--- src/rtl/pic_pkg.sv ---
// Shared types and the rotating priority search used by the interrupt controller.
package pic_pkg;

  typedef enum logic {StIdle, StWaitAck2} pic_state_e;

  localparam int unsigned DEF_NUM_IRQ = 8;
  localparam int unsigned RESET_LAST  = DEF_NUM_IRQ - 1;

  // Returns {found, idx}; priority runs base+1, base+2, ... modulo n.
  function automatic logic [5:0] prio_find(input logic [31:0] vec, input logic [4:0] base,
                                           input int unsigned n);
    logic [31:0] rot;
    int unsigned start;
    int unsigned j;
    logic        found;
    logic [4:0]  pos;
    start = 32'(base) + 1;
    if (start >= n) start = 0;
    rot = '0;
    for (int i = 0; i < 32; i++) begin
      if (i < int'(n)) begin
        j = 32'(i) + start;
        if (j >= n) j = j - n;
        rot[i] = vec[j[4:0]];
      end
    end
    found = 1'b0;
    pos   = '0;
    for (int i = 31; i >= 0; i--) begin
      if (rot[i]) begin
        found = 1'b1;
        pos   = 5'(i);
      end
    end
    j = 32'(pos) + start;
    if (j >= n) j = j - n;
    return {found, j[4:0]};
  endfunction

endpackage

--- src/rtl/pic_prio_resolver.sv ---
// Combinational rotating find-first: highest-priority set bit and its rank.
module pic_prio_resolver
  import pic_pkg::*;
#(
  parameter int unsigned NUM_IRQ = 8,
  parameter int unsigned ID_W    = $clog2(NUM_IRQ)
) (
  input  logic [NUM_IRQ-1:0] i_vec,
  input  logic [ID_W-1:0]    i_base,
  output logic               o_found,
  output logic [ID_W-1:0]    o_idx,
  output logic [ID_W-1:0]    o_rank
);

  logic [5:0] w_res;

  assign w_res   = prio_find(32'(i_vec), 5'(i_base), NUM_IRQ);
  assign o_found = w_res[5];
  assign o_idx   = ID_W'(w_res[4:0]);

  // Rank 0 is the highest priority slot in the current rotation.
  always_comb begin
    int unsigned s;
    int unsigned r;
    s = 32'(i_base) + 1;
    if (s >= NUM_IRQ) s = 0;
    r = 32'(w_res[4:0]);
    if (r >= s) r = r - s;
    else        r = r + NUM_IRQ - s;
    o_rank = ID_W'(r);
  end

endmodule

--- src/rtl/pic_core_n.sv ---
// 8259-style interrupt core: IRR capture, priority resolution, ISR tracking and INTA sequence.
module pic_core_n
  import pic_pkg::*;
#(
  parameter int unsigned NUM_IRQ = 8,
  parameter int unsigned ID_W    = $clog2(NUM_IRQ),
  parameter int unsigned VEC_W   = 8
) (
  input  logic                  i_clk,
  input  logic                  i_reset,
  input  logic [NUM_IRQ-1:0]    i_irq_lines,
  input  logic [NUM_IRQ-1:0]    i_level_mode,
  input  logic [NUM_IRQ-1:0]    i_irq_mask,
  input  logic                  i_rotate_en,
  input  logic                  i_aeoi_en,
  input  logic [VEC_W-ID_W-1:0] i_vector_base,
  input  logic                  i_inta_strobe,
  input  logic                  i_eoi_valid,
  input  logic                  i_eoi_specific,
  input  logic [ID_W-1:0]       i_eoi_id,
  output logic                  o_int_out,
  output logic                  o_vector_valid,
  output logic [VEC_W-1:0]      o_vector_out,
  output logic                  o_spurious,
  output logic [NUM_IRQ-1:0]    o_irr,
  output logic [NUM_IRQ-1:0]    o_isr,
  output logic [ID_W-1:0]       o_last_serviced
);

  localparam logic [ID_W-1:0] LAST_ID = ID_W'(NUM_IRQ - 1);

  pic_state_e         r_state;
  logic [NUM_IRQ-1:0] r_irr, r_isr, r_sample;
  logic [ID_W-1:0]    r_last, r_id;
  logic               r_spur_pend, r_int, r_vvalid, r_spur;
  logic [VEC_W-1:0]   r_vec;

  logic [ID_W-1:0]    w_base, w_cand_idx, w_cand_rank, w_isr_idx, w_isr_rank, w_eoi_idx;
  logic [ID_W-1:0]    w_last_d;
  logic               w_cand_found, w_isr_found, w_ack1, w_ack2, w_eoi_hit, w_int_d;
  logic [NUM_IRQ-1:0] w_irr_d, w_isr_d;
  pic_state_e         w_state_d;

  assign w_base = i_rotate_en ? r_last : LAST_ID;

  pic_prio_resolver #(.NUM_IRQ(NUM_IRQ), .ID_W(ID_W)) u_cand (
    .i_vec   (r_irr & ~i_irq_mask),
    .i_base  (w_base),
    .o_found (w_cand_found),
    .o_idx   (w_cand_idx),
    .o_rank  (w_cand_rank)
  );

  pic_prio_resolver #(.NUM_IRQ(NUM_IRQ), .ID_W(ID_W)) u_isr (
    .i_vec   (r_isr),
    .i_base  (w_base),
    .o_found (w_isr_found),
    .o_idx   (w_isr_idx),
    .o_rank  (w_isr_rank)
  );

  always_comb begin
    w_ack1    = i_inta_strobe && (r_state == StIdle);
    w_ack2    = i_inta_strobe && (r_state == StWaitAck2);
    w_state_d = w_ack1 ? StWaitAck2 : (w_ack2 ? StIdle : r_state);
    w_int_d   = (w_state_d == StIdle) && w_cand_found &&
                (!w_isr_found || (w_cand_rank < w_isr_rank));

    w_eoi_hit = 1'b0;
    w_eoi_idx = w_isr_idx;
    if (i_eoi_valid) begin
      if (i_eoi_specific) begin
        if ((32'(i_eoi_id) < NUM_IRQ) && r_isr[i_eoi_id]) begin
          w_eoi_hit = 1'b1;
          w_eoi_idx = i_eoi_id;
        end
      end else begin
        w_eoi_hit = w_isr_found;
      end
    end

    // A new edge is ORed in after the ack1 clear so it is never lost.
    for (int i = 0; i < int'(NUM_IRQ); i++) begin
      if (i_level_mode[i]) begin
        w_irr_d[i] = i_irq_lines[i];
      end else begin
        w_irr_d[i] = (r_irr[i] && !(w_ack1 && w_cand_found && (w_cand_idx == ID_W'(i)))) ||
                     (i_irq_lines[i] && !r_sample[i]);
      end
    end

    w_isr_d  = r_isr;
    w_last_d = r_last;
    if (w_ack2 && i_aeoi_en && !r_spur_pend) begin
      w_isr_d[r_id] = 1'b0;
      if (i_rotate_en) w_last_d = r_id;
    end
    if (w_eoi_hit) begin
      w_isr_d[w_eoi_idx] = 1'b0;
      if (i_rotate_en) w_last_d = w_eoi_idx;
    end
    if (w_ack1 && w_cand_found) w_isr_d[w_cand_idx] = 1'b1;
  end

  always_ff @(posedge i_clk or posedge i_reset) begin
    if (i_reset) begin
      r_state     <= StIdle;
      r_irr       <= '0;
      r_isr       <= '0;
      r_sample    <= '0;
      r_last      <= LAST_ID;
      r_id        <= '0;
      r_spur_pend <= 1'b0;
      r_int       <= 1'b0;
      r_vvalid    <= 1'b0;
      r_spur      <= 1'b0;
      r_vec       <= '0;
    end else begin
      r_sample <= i_irq_lines;
      r_irr    <= w_irr_d;
      r_isr    <= w_isr_d;
      r_last   <= w_last_d;
      r_int    <= w_int_d;
      r_vvalid <= 1'b0;
      r_spur   <= 1'b0;
      r_vec    <= '0;
      unique case (r_state)
        StIdle: begin
          if (w_ack1) begin
            r_id        <= w_cand_found ? w_cand_idx : LAST_ID;
            r_spur_pend <= !w_cand_found;
            r_state     <= StWaitAck2;
          end
        end
        StWaitAck2: begin
          if (w_ack2) begin
            r_vvalid    <= 1'b1;
            r_vec       <= {i_vector_base, r_id};
            r_spur      <= r_spur_pend;
            r_spur_pend <= 1'b0;
            r_state     <= StIdle;
          end
        end
        default: r_state <= StIdle;
      endcase
    end
  end

  assign o_int_out       = r_int;
  assign o_vector_valid  = r_vvalid;
  assign o_vector_out    = r_vec;
  assign o_spurious      = r_spur;
  assign o_irr           = r_irr;
  assign o_isr           = r_isr;
  assign o_last_serviced = r_last;

endmodule
--- config.mk ---
export PLATFORM = asap7
export DESIGN_NAME = pic_core_n
export DESIGN_NICKNAME = d
export VERILOG_FILES = /design/src/rtl/pic_pkg.sv /design/src/rtl/pic_prio_resolver.sv /design/src/rtl/pic_core_n.sv
export SDC_FILE = /design/constraint.sdc
export NUM_CORES = 1
export LEC_CHECK = 0
export BUFFER_PORTS_ARGS = -buffer_cell BUFx2_ASAP7_75t_R
export CAP_MARGIN = 20
export CORE_AREA = 1 1 10.1 14.8
export CORNER = WC
export DETAILED_ROUTE_END_ITERATION = 7
export DIE_AREA = 0 0 11.1 15.8
export PLACE_DENSITY = 0.67
export SETUP_SLACK_MARGIN = 15.0
export SYNTH_ARGS = -nofsm -noshare
export SYNTH_HDL_FRONTEND = slang
export SYNTH_HIERARCHICAL = 1
export SYNTH_MINIMUM_KEEP_SIZE = 0
export SYNTH_SLANG_ARGS = --single-unit
export TNS_END_PERCENT = 20
--- constraint.sdc ---
# times in ps, capacitances in fF
create_clock -name i_clk -period 1010 [get_ports i_clk]
set_input_delay 151.5 -clock i_clk [delete_from_list [all_inputs] [get_ports i_clk]]
set_output_delay 151.5 -clock i_clk [all_outputs]
set_load 3 [all_outputs]
==> impl_summary.txt, run 1 <==
----------------------------------------------------
[Finish]
  Area overhead of the layout relative to synthesis ... 15.2%
  Ant diodes ... 0
  Cell area after layout ... 61.5 um^2
  Commonest non-fill, non-tap cells in the layout ... BUFx2 (75), INVx1 (68), NAND2x1 (49)
  Most common library cell in the layout ignoring fill and taps ... BUFx2
  Final std cells w/o fill ... 626
  Count of nets after finishing ... 564
  Share of post-route cells with drive strength above 1 ... 34.4%

[Worst setup path]
  Worst Setup Start Kind ... register
  Worst-path cell with the longest stage delay ... DFFASRHQNx1
  Launching element of the worst setup path ... o_last_serviced[1]$_DFF_PP1_
  Worst path arrival time ... a little under 900 ps
  Start-to-end type of the worst setup path ... register to register
  Data required, critical path ... approximately 1100 ps
  Worst setup EP type ... register
  Series of cell instances along the critical path ... NAND2x1 > INVx2 > OA211x2 > OR3x1 > AND4x1 > OR3x1 > AOI21x1 > XOR2x1 > XNOR2x1 > INVx1 > OR4x1 > AO33x2 > AO21x2
  WP buf/inv ... 2
  Delay of the slowest cell on the worst path ... between 100 and 150 ps
  Kind of cell adding the most delay to the critical path ... simple AND/OR/NAND/NOR gates
  Source of the worst register-to-register timing path ... o_last_serviced[1]$_DFF_PP1_
  Most Frequent Cell on Critical Path ... OR3x1
  Max FO, Critical Path ... 10

[CTS]
  Total of hold buffers inserted after clock tree synthesis ... 0
  Clock Sinks ... 43
  Number of setup buffers added after CTS ... 0
  Resize count post-CTS ... 0
  Clock-pin slew of the registers on the worst-case setup and hold paths ... between 30 and 40 ps
  Root cell of the clock tree ... BUFx4
  Clock insertion delay at the later pin of the skew report ... 81 ps
  Inserted Clock Buffers ... 5
  Maximum number of buffers from clock root to sink ... 2
  Number of H-tree branching levels ... 2
  TritonCTS clock tree ... done

[Logic synthesis]
  Xor/xnor share of the synthesized area ... 5.87%
  Share of synthesized cell area in full adder, half adder and majority cells ... less than 1%
  Gate count of the mapped netlist ... 425
  Yosys cell types ... 42
  Synth area leaders ... DFFASRHQNx1 (31%), NAND2x1 (8.0%), OA211x2 (7.2%)
  Yosys warning count ... 34
  Dominant combinational cell family by area after synthesis ... simple AND/OR/NAND/NOR gates
  Fraction of post-synthesis cell area in the top cell type by area ... 30.5%
  Ys async rst share ... between 90% and 100%
  Fraction of the mapped netlist area in compound gates ... 23.6%
  Post-Synthesis Cell Area ... ~53 um^2
  Top_reg_cell synth ... DFFASRHQNx1
  Library cell with the largest summed area after synthesis ... DFFASRHQNx1
  Portion of the post-synthesis area used by sequential elements ... 30.5%
  Mean area per synthesized cell ... between 0.1 and 0.15 um^2
  Count of state elements after synthesis ... between 40 and 50
  Synthesized-area fraction occupied by and/or/nand/nor cells ... 27.2%

[Route]
  Iteration-0 DRC Markers ... ~130
  Final routed wire length divided by cell count ... 1.84 um
  Remaining number of nets flagged by the antenna check after routing ... 0
  Routed wire length ... 1150 um
  DR vias/cell ... roughly 6.5
  Via count ... roughly 4000
  Total iterations of the first detailed-routing run ... 4
  DRC violation count after routing ... 0

[Global route]
  Maximum number of pins on one net before global-route repair ... 30
  M4 global-route usage ... 1.29%
  Wire length of the first global-routing pass ... roughly 1800 um
  Global routing's busiest layer ... M3
  Number of global-route vias before repair ... 3954
  Global-route usage over all layers ... a little over 8%
  Overall overflow remaining after global route ... 0
  M3 Use GR ... between 15 and 20%
  M2 track demand over resource ... 14.7%

[Placement]
  Routability cong. ... 0.568
  # port buffers ... 68
  Dpl cells ... 618
  Placed wire-length estimate ... between 900 and 1000 um
  Placed Instance Area ... 60.6 um^2

[Power]
  Clk network pwr share ... 7.3%
  Peak supply drop ... approximately 0.0015 V
  Proportion of total power due to net switching ... 47.3%
  Total leakage power ... 559 nW
  Proportion of power drawn by combinational gates ... 74.3%
  Internal cell power ... roughly 0.00017 W
  Seq pwr share ... 18.4%
  Pwr per Cell Area ... 5210 mW/mm^2
  Switching Power ... approximately 0.00015 W

[STA]
  Total negative slack for setup checks ... 0 ps
  Number of max-slew violations in the final report ... 0
  Period minus WS final ... 811 ps
  Max_slew headroom ... 42.0%
  Timing-limited maximum frequency ... 1.23 GHz
  Layout Skew ... roughly 5 ps
  Total count of hold-check failures in the final report ... 0
  Period Utilization, post-route ... 80.3%
  Setup violation total in the final timing report ... 0
  RSZ-0062 raised after global routing ... false
  Slew @ Worst Pin ... 186 ps

[Floorplan]
  Die Span Y ... 15.8 um
  I/O pin total ... 69
  Die area ... 175 um^2
  Number of cell rows ... 50
  Overall die width ... 11.1 um
  Initial Utilization ... 43.6%
  Core ar. ... 122 um^2

[Min path]
  Path class of the lowest-slack min-delay path ... input pin to register
  Hold Startpoint ... i_irq_lines[4]

[Run status]
  Outcome ... finished clean

[Flow run]
  Number of maximum-capacitance violations ... 0

----------------------------------------------------
-- cells in the mapped netlist, drive strengths merged (10+ instances only) --
cell type	number
AO21	14
NOR2	19
XNOR2	17
AND4	10
INV	72
BUF	24
OR3	34
OAI21	11
DFFASRHQN	43
AND3	19
OA21	14
AOI21	12
NAND2	53
OA211	33
-- sequential cells by signal (all words and copies together) (netlist names) --
name,cells
o_vector_out,8
o_last_serviced,3
r_spur_pend,1
r_state,1
r_sample,8
o_int_out,1
r_id,3
o_irr,8
o_spurious,1
o_isr,8
o_vector_valid,1
-- power groups by stage --
stage | registers (W) | clock network (W) | logic (W)
final | 0.0000590 | 0.0000233 | 0.000238
after global routing | 0.0000596 | 0.0000249 | 0.000250
after CTS | 0.0000589 | 0.0000239 | 0.000238
after detailed placement | 0.0000599 | 0 | 0.000237
after global placement | 0.0000598 | 0 | 0.000235
after floorplan | 0.0000568 | 0 | 0.000217
-- path summary, 6_finish.rpt --
kind                                           endpoint  slack, ps  cells after the start
setup / recovery                     o_isr[6]$_DFF_PP0_        199                     13
min in group asynchronous       r_spur_pend$_DFFE_PP0P_         91                      2
max in group asynchronous  o_last_serviced[2]$_DFF_PP1_        713                      3
hold / removal                    r_sample[4]$_DFF_PP0_         70                      1
hold reg to reg                      o_irr[7]$_DFF_PP0_         95                      2
setup reg to reg                     o_isr[6]$_DFF_PP0_        199                     13
-- metal layers --
metal / vias up / wire [um]
M1: 1597 / -
M2: 2213 / 352
M3: 203 / 660
M4: 61 / 65
M5: 0 / 74
M6: 0 / 0
M7: - / 0
-- final cells by class --
cell class,count,area [um^2]
Clock buffer,8,0.860
Fill cell,705,61.0
Inverter,72,3.21
Multi-Input combinational cell,285,30.8
Sequential cell,43,16.3
Tap cell,100,2.92
Tie cell,43,1.88
Timing Repair Buffer,75,5.50
-- metrics by stage --
stage               total power [W]  setup slack (ps)  hold WS [ps]  util [%]
finish                     0.000321               199          70.1      50.2
global route               0.000334               175          65.2      50.2
CTS                        0.000321               202          67.9      50.2
detailed placement         0.000297               127          94.0      49.5
global placement           0.000295               132          91.4      49.5
floorplan                  0.000274               168          85.7         -
-- kinds of logic after synthesis --
| group | after synthesis |
|---|---|
| and+or+nand+nor | 157 |
| xor gates and xnor gates | 19 |
| adders and majority gates | 4 |
| AOI/OAI and AO/OA | 105 |
| buffers and inverters | 96 |
| other | 1 |
| DFF | 43 |
(Power assumes the default switching activity.)
==> run 2, diff against run 1 <==
PLACE_DENSITY = 0.69   (was 0.67)
clock period = 740 ps   (was 1010 ps; I/O delays follow)
==> run 2 against run 1 <==
Compared with the run above:
- the flow now finishes with violations (setup timing)
- first-iteration DRC count fell by 51%
- via count increased by 5.6%
- utilization up 3.3 points
- critical path depth up 1
- clock power increased by 15%
- fmax increased by 9.6%
- clock-buffer cell count decreased by 3
==> impl_summary.txt, run 2 (synthesized netlist as in run 1, its figures left out) <==
----------------------------------------------------
[Run status]
  Outcome ... complete, but fails checks
  Failing checks ... setup timing

[Worst setup path]
  Source of the worst register-to-register timing path ... o_last_serviced[0]$_DFF_PP1_
  Worst-path cell with the longest stage delay ... DFFASRHQNx1
  Data required, critical path ... 796 ps (-289 ps)
  Worst Setup Start Kind ... register
  Launching element of the worst setup path ... o_last_serviced[0]$_DFF_PP1_
  Start-to-end type of the worst setup path ... register to register
  Max FO, Critical Path ... 7 (-3)
  WP buf/inv ... 1 (-1)
  Series of cell instances along the critical path ... NAND2x2 > BUFx4f > NAND2x1 > OA211x2 > OR3x1 > NAND2x1 > OR4x1 > AND4x1 > XNOR2x2 > XNOR2x1 > OR3x1 > OR3x1 > NAND2x1 > OA21x2
  Worst setup EP type ... register
  Worst path arrival time ... 797 ps (-90 ps)
  Kind of cell adding the most delay to the critical path ... simple AND/OR/NAND/NOR gates
  Delay of the slowest cell on the worst path ... 111 ps (-7 ps)

[Floorplan]
  Core ar. ... 122 um^2 (unchanged)
  Die area ... 175 um^2 (unchanged)
  I/O pin total ... 69 (unchanged)
  Number of cell rows ... 50 (unchanged)
  Initial Utilization ... 43.6% (unchanged)
  Die Span Y ... 15.8 um (unchanged)
  Overall die width ... 11.1 um (unchanged)

[Power]
  Total leakage power ... 631 nW (+13%)
  Pwr per Cell Area ... 7410 mW/mm^2 (+42%)
  Peak supply drop ... 0.00226 V (+51%)
  Overall power consumption ... 0.000486 W (+52%)

[STA]
  RSZ-0062 raised after global routing ... true
  Total count of hold-check failures in the final report ... 0 (unchanged)
  Setup slack after layout ... -0.113 ps (-199 ps)
  Timing-limited maximum frequency ... 1.35 GHz (+9.6%)
  Setup violation total in the final timing report ... 1 (+1)
  Slew @ Worst Pin ... 155 ps (-31.0 ps)
  Total negative slack for setup checks ... -0.113 ps (-0.113 ps)
  Number of max-slew violations in the final report ... 0 (unchanged)
  Layout Skew ... 6.80 ps (+1.87 ps)
  Max_slew headroom ... 51.6% (+9.7 points)
  Period minus WS final ... 740 ps (-70.8 ps)
  Period Utilization, post-route ... 100% (+20 points)

[Min path]
  Hold Startpoint ... i_irq_lines[0]
  Path class of the lowest-slack min-delay path ... input pin to register

[Finish]
  Ant diodes ... 0 (unchanged)
  Commonest non-fill, non-tap cells in the layout ... BUFx2 (110), INVx1 (67), NAND2x1 (45)
  Share of post-route cells with drive strength above 1 ... 40.6% (+6.2 points)
  Final std cells w/o fill ... 671 (+7.2%)
  Cell area after layout ... 65.6 um^2 (+6.7%)
  Core Util, Final ... 53.5% (+3.3 points)
  Number of filler cells placed in the layout ... 699 (-0.85%)
  Area overhead of the layout relative to synthesis ... 22.9%
  Count of nets after finishing ... 611 (+8.3%)
  Most common library cell in the layout ignoring fill and taps ... BUFx2

[Placement]
  Dpl cells ... 659 (+6.6%)
  Placed Instance Area ... 64.2 um^2 (+5.9%)
  Placed wire-length estimate ... 1010 um (+2.1%)
  Routability cong. ... 0.552 (-2.8%)
  # port buffers ... 68 (unchanged)

[Route]
  Total iterations of the first detailed-routing run ... 4 (unchanged)
  Remaining number of nets flagged by the antenna check after routing ... 0 (unchanged)
  DR vias/cell ... 6.41 (-1.5%)
  Iteration-0 DRC Markers ... 62 (-51%)
  Routed wire length ... 1200 um (+3.6%)
  Via count ... 4303 (+5.6%)
  Final routed wire length divided by cell count ... 1.78 um (-3.3%)
  DRC violation count after routing ... 0 (unchanged)

[CTS]
  Inserted Clock Buffers ... 5 (unchanged)
  Total of hold buffers inserted after clock tree synthesis ... 0 (unchanged)
  TritonCTS clock tree ... done
  Number of H-tree branching levels ... 2 (unchanged)
  Clock Sinks ... 43 (unchanged)
  Maximum number of buffers from clock root to sink ... 2 (unchanged)
  Clock insertion delay at the later pin of the skew report ... 83 ps (+2 ps)
  Clock-pin slew of the registers on the worst-case setup and hold paths ... 34 ps (about the same)
  Root cell of the clock tree ... BUFx4

[Global route]
  Overall overflow remaining after global route ... 0 (unchanged)
  Global-route usage over all layers ... 8.28% (+0.17 points)
  Number of global-route vias before repair ... 4074 (+3.0%)
  Maximum number of pins on one net before global-route repair ... 28 (-6.7%)
  Wire length of the first global-routing pass ... 1870 um (+2.5%)

[Flow run]
  Number of maximum-capacitance violations ... 0 (unchanged)

----------------------------------------------------
-- run 2: cell types whose count changed in the layout (fill, tap and decap cells not counted) --
cell | previous run | this run
BUFx2 | 75 | 110
BUFx3 | 2 | 6
NAND2x1 | 49 | 45
NAND2x2 | 4 | 8
BUFx12f | 0 | 2
BUFx4f | 0 | 2
BUFx6f | 0 | 2
AND4x1 | 8 | 7
AND4x2 | 2 | 3
BUFx10 | 1 | 0
INVx1 | 68 | 67
INVx2 | 4 | 5
INVx4 | 0 | 1
-- run 2: cell type report --
type	instances	area [um^2]	area share, %
repair buffers	122	9.59	14.6
tie cells	43	1.88	2.87
clock inverters	1	0.0875	0.133
clock buffers	5	0.510	0.778
flip-flops and latches	43	16.3	24.9
inverters	72	3.22	4.91
well taps	100	2.92	4.45
multi-input cells	285	31.1	47.4
-- run 2: path summary, 6_finish.rpt --
path	end	cells after the start	slack [ps]
setup reg to reg	o_isr[2]$_DFF_PP0_	14	-0.1
hold / removal	r_sample[0]$_DFF_PP0_	1	29
min in group asynchronous	o_isr[3]$_DFF_PP0_	2	54
setup / recovery	o_isr[2]$_DFF_PP0_	14	-0.1
hold reg to reg	r_id[0]$_DFFE_PP0P_	1	90
max in group asynchronous	o_last_serviced[0]$_DFF_PP1_	3	489
-- run 2: stage by stage --
step	setup WS (ps)	hold WS [ps]
floorplan	-12.0	85.7
global placement	-34.7	91.6
detailed placement	-44.0	91.1
CTS	5.24	25.6
global route	-20.5	22.1
finish	-0.113	28.8
-- run 2: power by group --
group	internal (W)	switching, W	total (W)
logic	0.000185	0.000194	0.000380
registers	0.0000664	0.0000131	0.0000796
clock network	0.0000101	0.0000165	0.0000267
total	0.000262	0.000223	0.000486
-- run 2: repair_timing --
item	4_1_cts	5_1_grt
pin swaps	0	6
setup buffers	0	4
resized for setup	1	5
gates cloned	0	2
endpoints found under the setup margin	11	17
-- run 2: routing by layer --
layer | vias up | track usage, % | routed length (um)
M1 | 1685 | - | -
M2 | 2341 | 15.3 | 376
M3 | 223 | 19.6 | 678
M4 | 54 | 1.61 | 72
M5 | 0 | 3.24 | 68
M6 | 0 | 0 | 0
M7 | - | 0 | 0
==> run 3, diff against run 2 <==
GPL_TIMING_DRIVEN = 0   (was default)
SETUP_SLACK_MARGIN = 30.0   (was 15.0)
==> run 3 against run 2 <==
Compared with the run above:
- setup slack got worse by 37 ps
- the flow still finishes with violations (setup timing)
- global-route usage increased by 0.11 points
- clock power increased by 26%
- total power decreased by 2.3%
- sequential power decreased by 2%
- register-to-register slack got worse by 37 ps
- flip-flop and latch count unchanged
==> impl_summary.txt, run 3 (synthesized netlist as in run 1, its figures left out) <==
----------------------------------------------------
[STA]
  Total count of hold-check failures in the final report ... 0 (unchanged)
  Slew @ Worst Pin ... 96.4 ps (-58.3 ps)
  Timing-limited maximum frequency ... 1.29 GHz (-4.8%)
  Max_slew headroom ... 69.9% (+18 points)
  Layout Skew ... 5.63 ps (-1.17 ps)
  Setup slack after layout ... -37.3 ps (-37.2 ps)
  RSZ-0062 raised after global routing ... true
  Total negative slack for setup checks ... -295 ps (-295 ps)
  Number of max-slew violations in the final report ... 0 (unchanged)
  Period minus WS final ... 777 ps (+37.2 ps)
  Setup violation total in the final timing report ... 15 (+14)
  Period Utilization, post-route ... 105% (+5.0 points)

[Worst setup path]
  Worst-path cell with the longest stage delay ... DFFASRHQNx1
  Delay of the slowest cell on the worst path ... 113 ps (+2 ps)
  Data required, critical path ... 821 ps (+25 ps)
  Max FO, Critical Path ... 10 (+3)
  Slack of the worst reg-to-reg path ... -37 ps (-37 ps)
  Count of cells along the worst register-to-register path ... 16 (+2)
  RR Endpoint ... o_isr[7]$_DFF_PP0_
  Source of the worst register-to-register timing path ... o_last_serviced[0]$_DFF_PP1_
  Series of cell instances along the critical path ... NAND2x2 > BUFx6f > BUFx12f > BUFx12f > NAND2x2 > OA211x2 > OR3x1 > AND4x1 > OR3x1 > AOI21x1 > XOR2x1 > XNOR2x1 > INVx1 > OR4x1 > AO33x2 > AO21x2
  Worst path arrival time ... 859 ps (+62 ps)
  Worst Setup Start Kind ... register
  Worst setup EP type ... register
  Start-to-end type of the worst setup path ... register to register

[Finish]
  Area overhead of the layout relative to synthesis ... 24.5%
  Most common library cell in the layout ignoring fill and taps ... BUFx2
  Core Util, Final ... 54.2% (+0.69 points)
  Count of nets after finishing ... 594 (-2.8%)
  Share of post-route cells with drive strength above 1 ... 39.7% (-0.88 points)
  Area of all sequential standard cells ... 16.3 um^2 (unchanged)
  Multi-input gate area ... 31.2 um^2 (+0.38%)
  Commonest non-fill, non-tap cells in the layout ... BUFx2 (77), INVx1 (65), NAND2x1 (43), DFFASRHQNx1 (43), TIEHIx1 (43)
  Number of filler cells placed in the layout ... 698 (-0.14%)
  Ant diodes ... 0 (unchanged)

[Route]
  DR vias/cell ... 6.36 (-0.87%)
  Iteration-0 DRC Markers ... 105 (+69%)
  Total iterations of the first detailed-routing run ... 4 (unchanged)
  Routed wire length ... 1180 um (-1.5%)
  Final routed wire length divided by cell count ... 1.79 um (+0.75%)
  Via count ... 4170 (-3.1%)
  Remaining number of nets flagged by the antenna check after routing ... 0 (unchanged)
  DRC violation count after routing ... 0 (unchanged)

[Power]
  Total leakage power ... 662 nW (+4.9%)
  Pwr per Cell Area ... 7150 mW/mm^2 (-3.5%)
  Peak supply drop ... 0.00237 V (+4.7%)
  Overall power consumption ... 0.000475 W (-2.3%)

[Global route]
  M4 global-route usage ... 2.67% (+1.1 points)
  Number of global-route vias before repair ... 4042 (-0.79%)
  Maximum number of pins on one net before global-route repair ... 21 (-25%)
  Wire length of the first global-routing pass ... 1890 um (+1.2%)
  M2 track demand over resource ... 14.8% (-0.47 points)
  Global routing's busiest layer ... M3
  M3 Use GR ... 20.2% (+0.61 points)
  Overall overflow remaining after global route ... 0 (unchanged)
  Global-route usage over all layers ... 8.39% (+0.11 points)

[Floorplan]
  Die area ... 175 um^2 (unchanged)
  I/O pin total ... 69 (unchanged)
  Number of cell rows ... 50 (unchanged)
  Overall die width ... 11.1 um (unchanged)
  Core ar. ... 122 um^2 (unchanged)
  Initial Utilization ... 43.6% (unchanged)
  Die Span Y ... 15.8 um (unchanged)

[Min path]
  Hold worst-path end ... r_sample[2]$_DFF_PP0_
  Instance count along the most critical hold path ... 1 (unchanged)
  Hold Startpoint ... i_irq_lines[2]
  Path class of the lowest-slack min-delay path ... input pin to register

[Placement]
  Routability cong. ... 0.561 (+1.5%)
  # port buffers ... 65 (-4.4%)
  Placed wire-length estimate ... 995 um (-1.6%)

[CTS]
  Root cell of the clock tree ... BUFx4
  Total of hold buffers inserted after clock tree synthesis ... 0 (unchanged)
  Clock insertion delay at the later pin of the skew report ... 84 ps (about the same)
  Number of H-tree branching levels ... 2 (unchanged)
  Inserted Clock Buffers ... 5 (unchanged)
  Maximum number of buffers from clock root to sink ... 2 (unchanged)
  Clock-pin slew of the registers on the worst-case setup and hold paths ... 40 ps (+6 ps)
  Clock Sinks ... 43 (unchanged)
  TritonCTS clock tree ... done

[Flow run]
  Number of maximum-capacitance violations ... 0 (unchanged)

[Run status]
  Failing checks ... setup timing
  Outcome ... complete, but fails checks

----------------------------------------------------
## run 3: cell type report
| type | instances | area share (%) |
|---|---|---|
| tap | 100 | 4.39 |
| timing repair buffer | 81 | 10.1 |
| tie | 43 | 2.83 |
| multi-input combinational | 285 | 46.9 |
| inverter | 72 | 4.90 |
| buffer | 24 | 5.01 |
| clock buffer | 6 | 1.08 |
| sequential | 43 | 24.5 |
| clock inverter | 2 | 0.263 |
## run 3: worst max path at each step
stage | start | end | slack (ps) | cells past startpoint
floorplan | i_rotate_en | o_irr[2]$_DFF_PP0_ | -12 | 17
global placement | i_rotate_en | o_isr[2]$_DFF_PP0_ | -54 | 17
detailed placement | i_rotate_en | o_isr[2]$_DFF_PP0_ | -56 | 17
CTS | o_last_serviced[0]$_DFF_PP1_ | o_irr[2]$_DFF_PP0_ | -31 | 16
global route | o_last_serviced[0]$_DFF_PP1_ | o_isr[2]$_DFF_PP0_ | -52 | 16
finish | o_last_serviced[0]$_DFF_PP1_ | o_isr[7]$_DFF_PP0_ | -37 | 16
## run 3: routing by layer
metal | routed length (um) | part of all wire [%]
M2 | 364 | 31
M3 | 668 | 57
M6 | 0 | 0
M4 | 91 | 7.7
M5 | 51 | 4.3
M7 | 0 | 0
## run 3: stage by stage
step / setup WS (ps) / area (um^2) / hold WS (ps) / std cells
2_1_floorplan: -12.0 / 55.7 / 85.7 / 467
3_3_place_gp: -53.6 / 63.3 / 89.6 / 632
3_5_place_dp: -56.4 / 63.9 / 89.6 / 634
4_1_cts: -31.3 / 65.6 / 23.4 / 651
5_1_grt: -51.8 / 66.4 / 18.2 / 656
6_report: -37.3 / 66.4 / 25.3 / 656
## run 3: report_power, final
| group | total [W] | internal (W) | switching (W) |
|---|---|---|---|
| registers | 0.0000779 | 0.0000663 | 0.0000115 |
| clock network | 0.0000337 | 0.0000151 | 0.0000186 |
| logic | 0.000363 | 0.000175 | 0.000188 |
## run 3: worst max-delay path, delay by kind of cell, from the launching register on
kind	cells	cell delay (ps)
compound gates	4	195
xor+xnor	2	95
buf+inv	4	111
flops	1	113
simple gates	6	252
## run 3: repair_timing
action,4_1_cts,5_1_grt
setup endpoints to repair,19,19
cloned,1,0
setup buffers,8,5
pin swaps,18,20
gates resized for setup,3,7
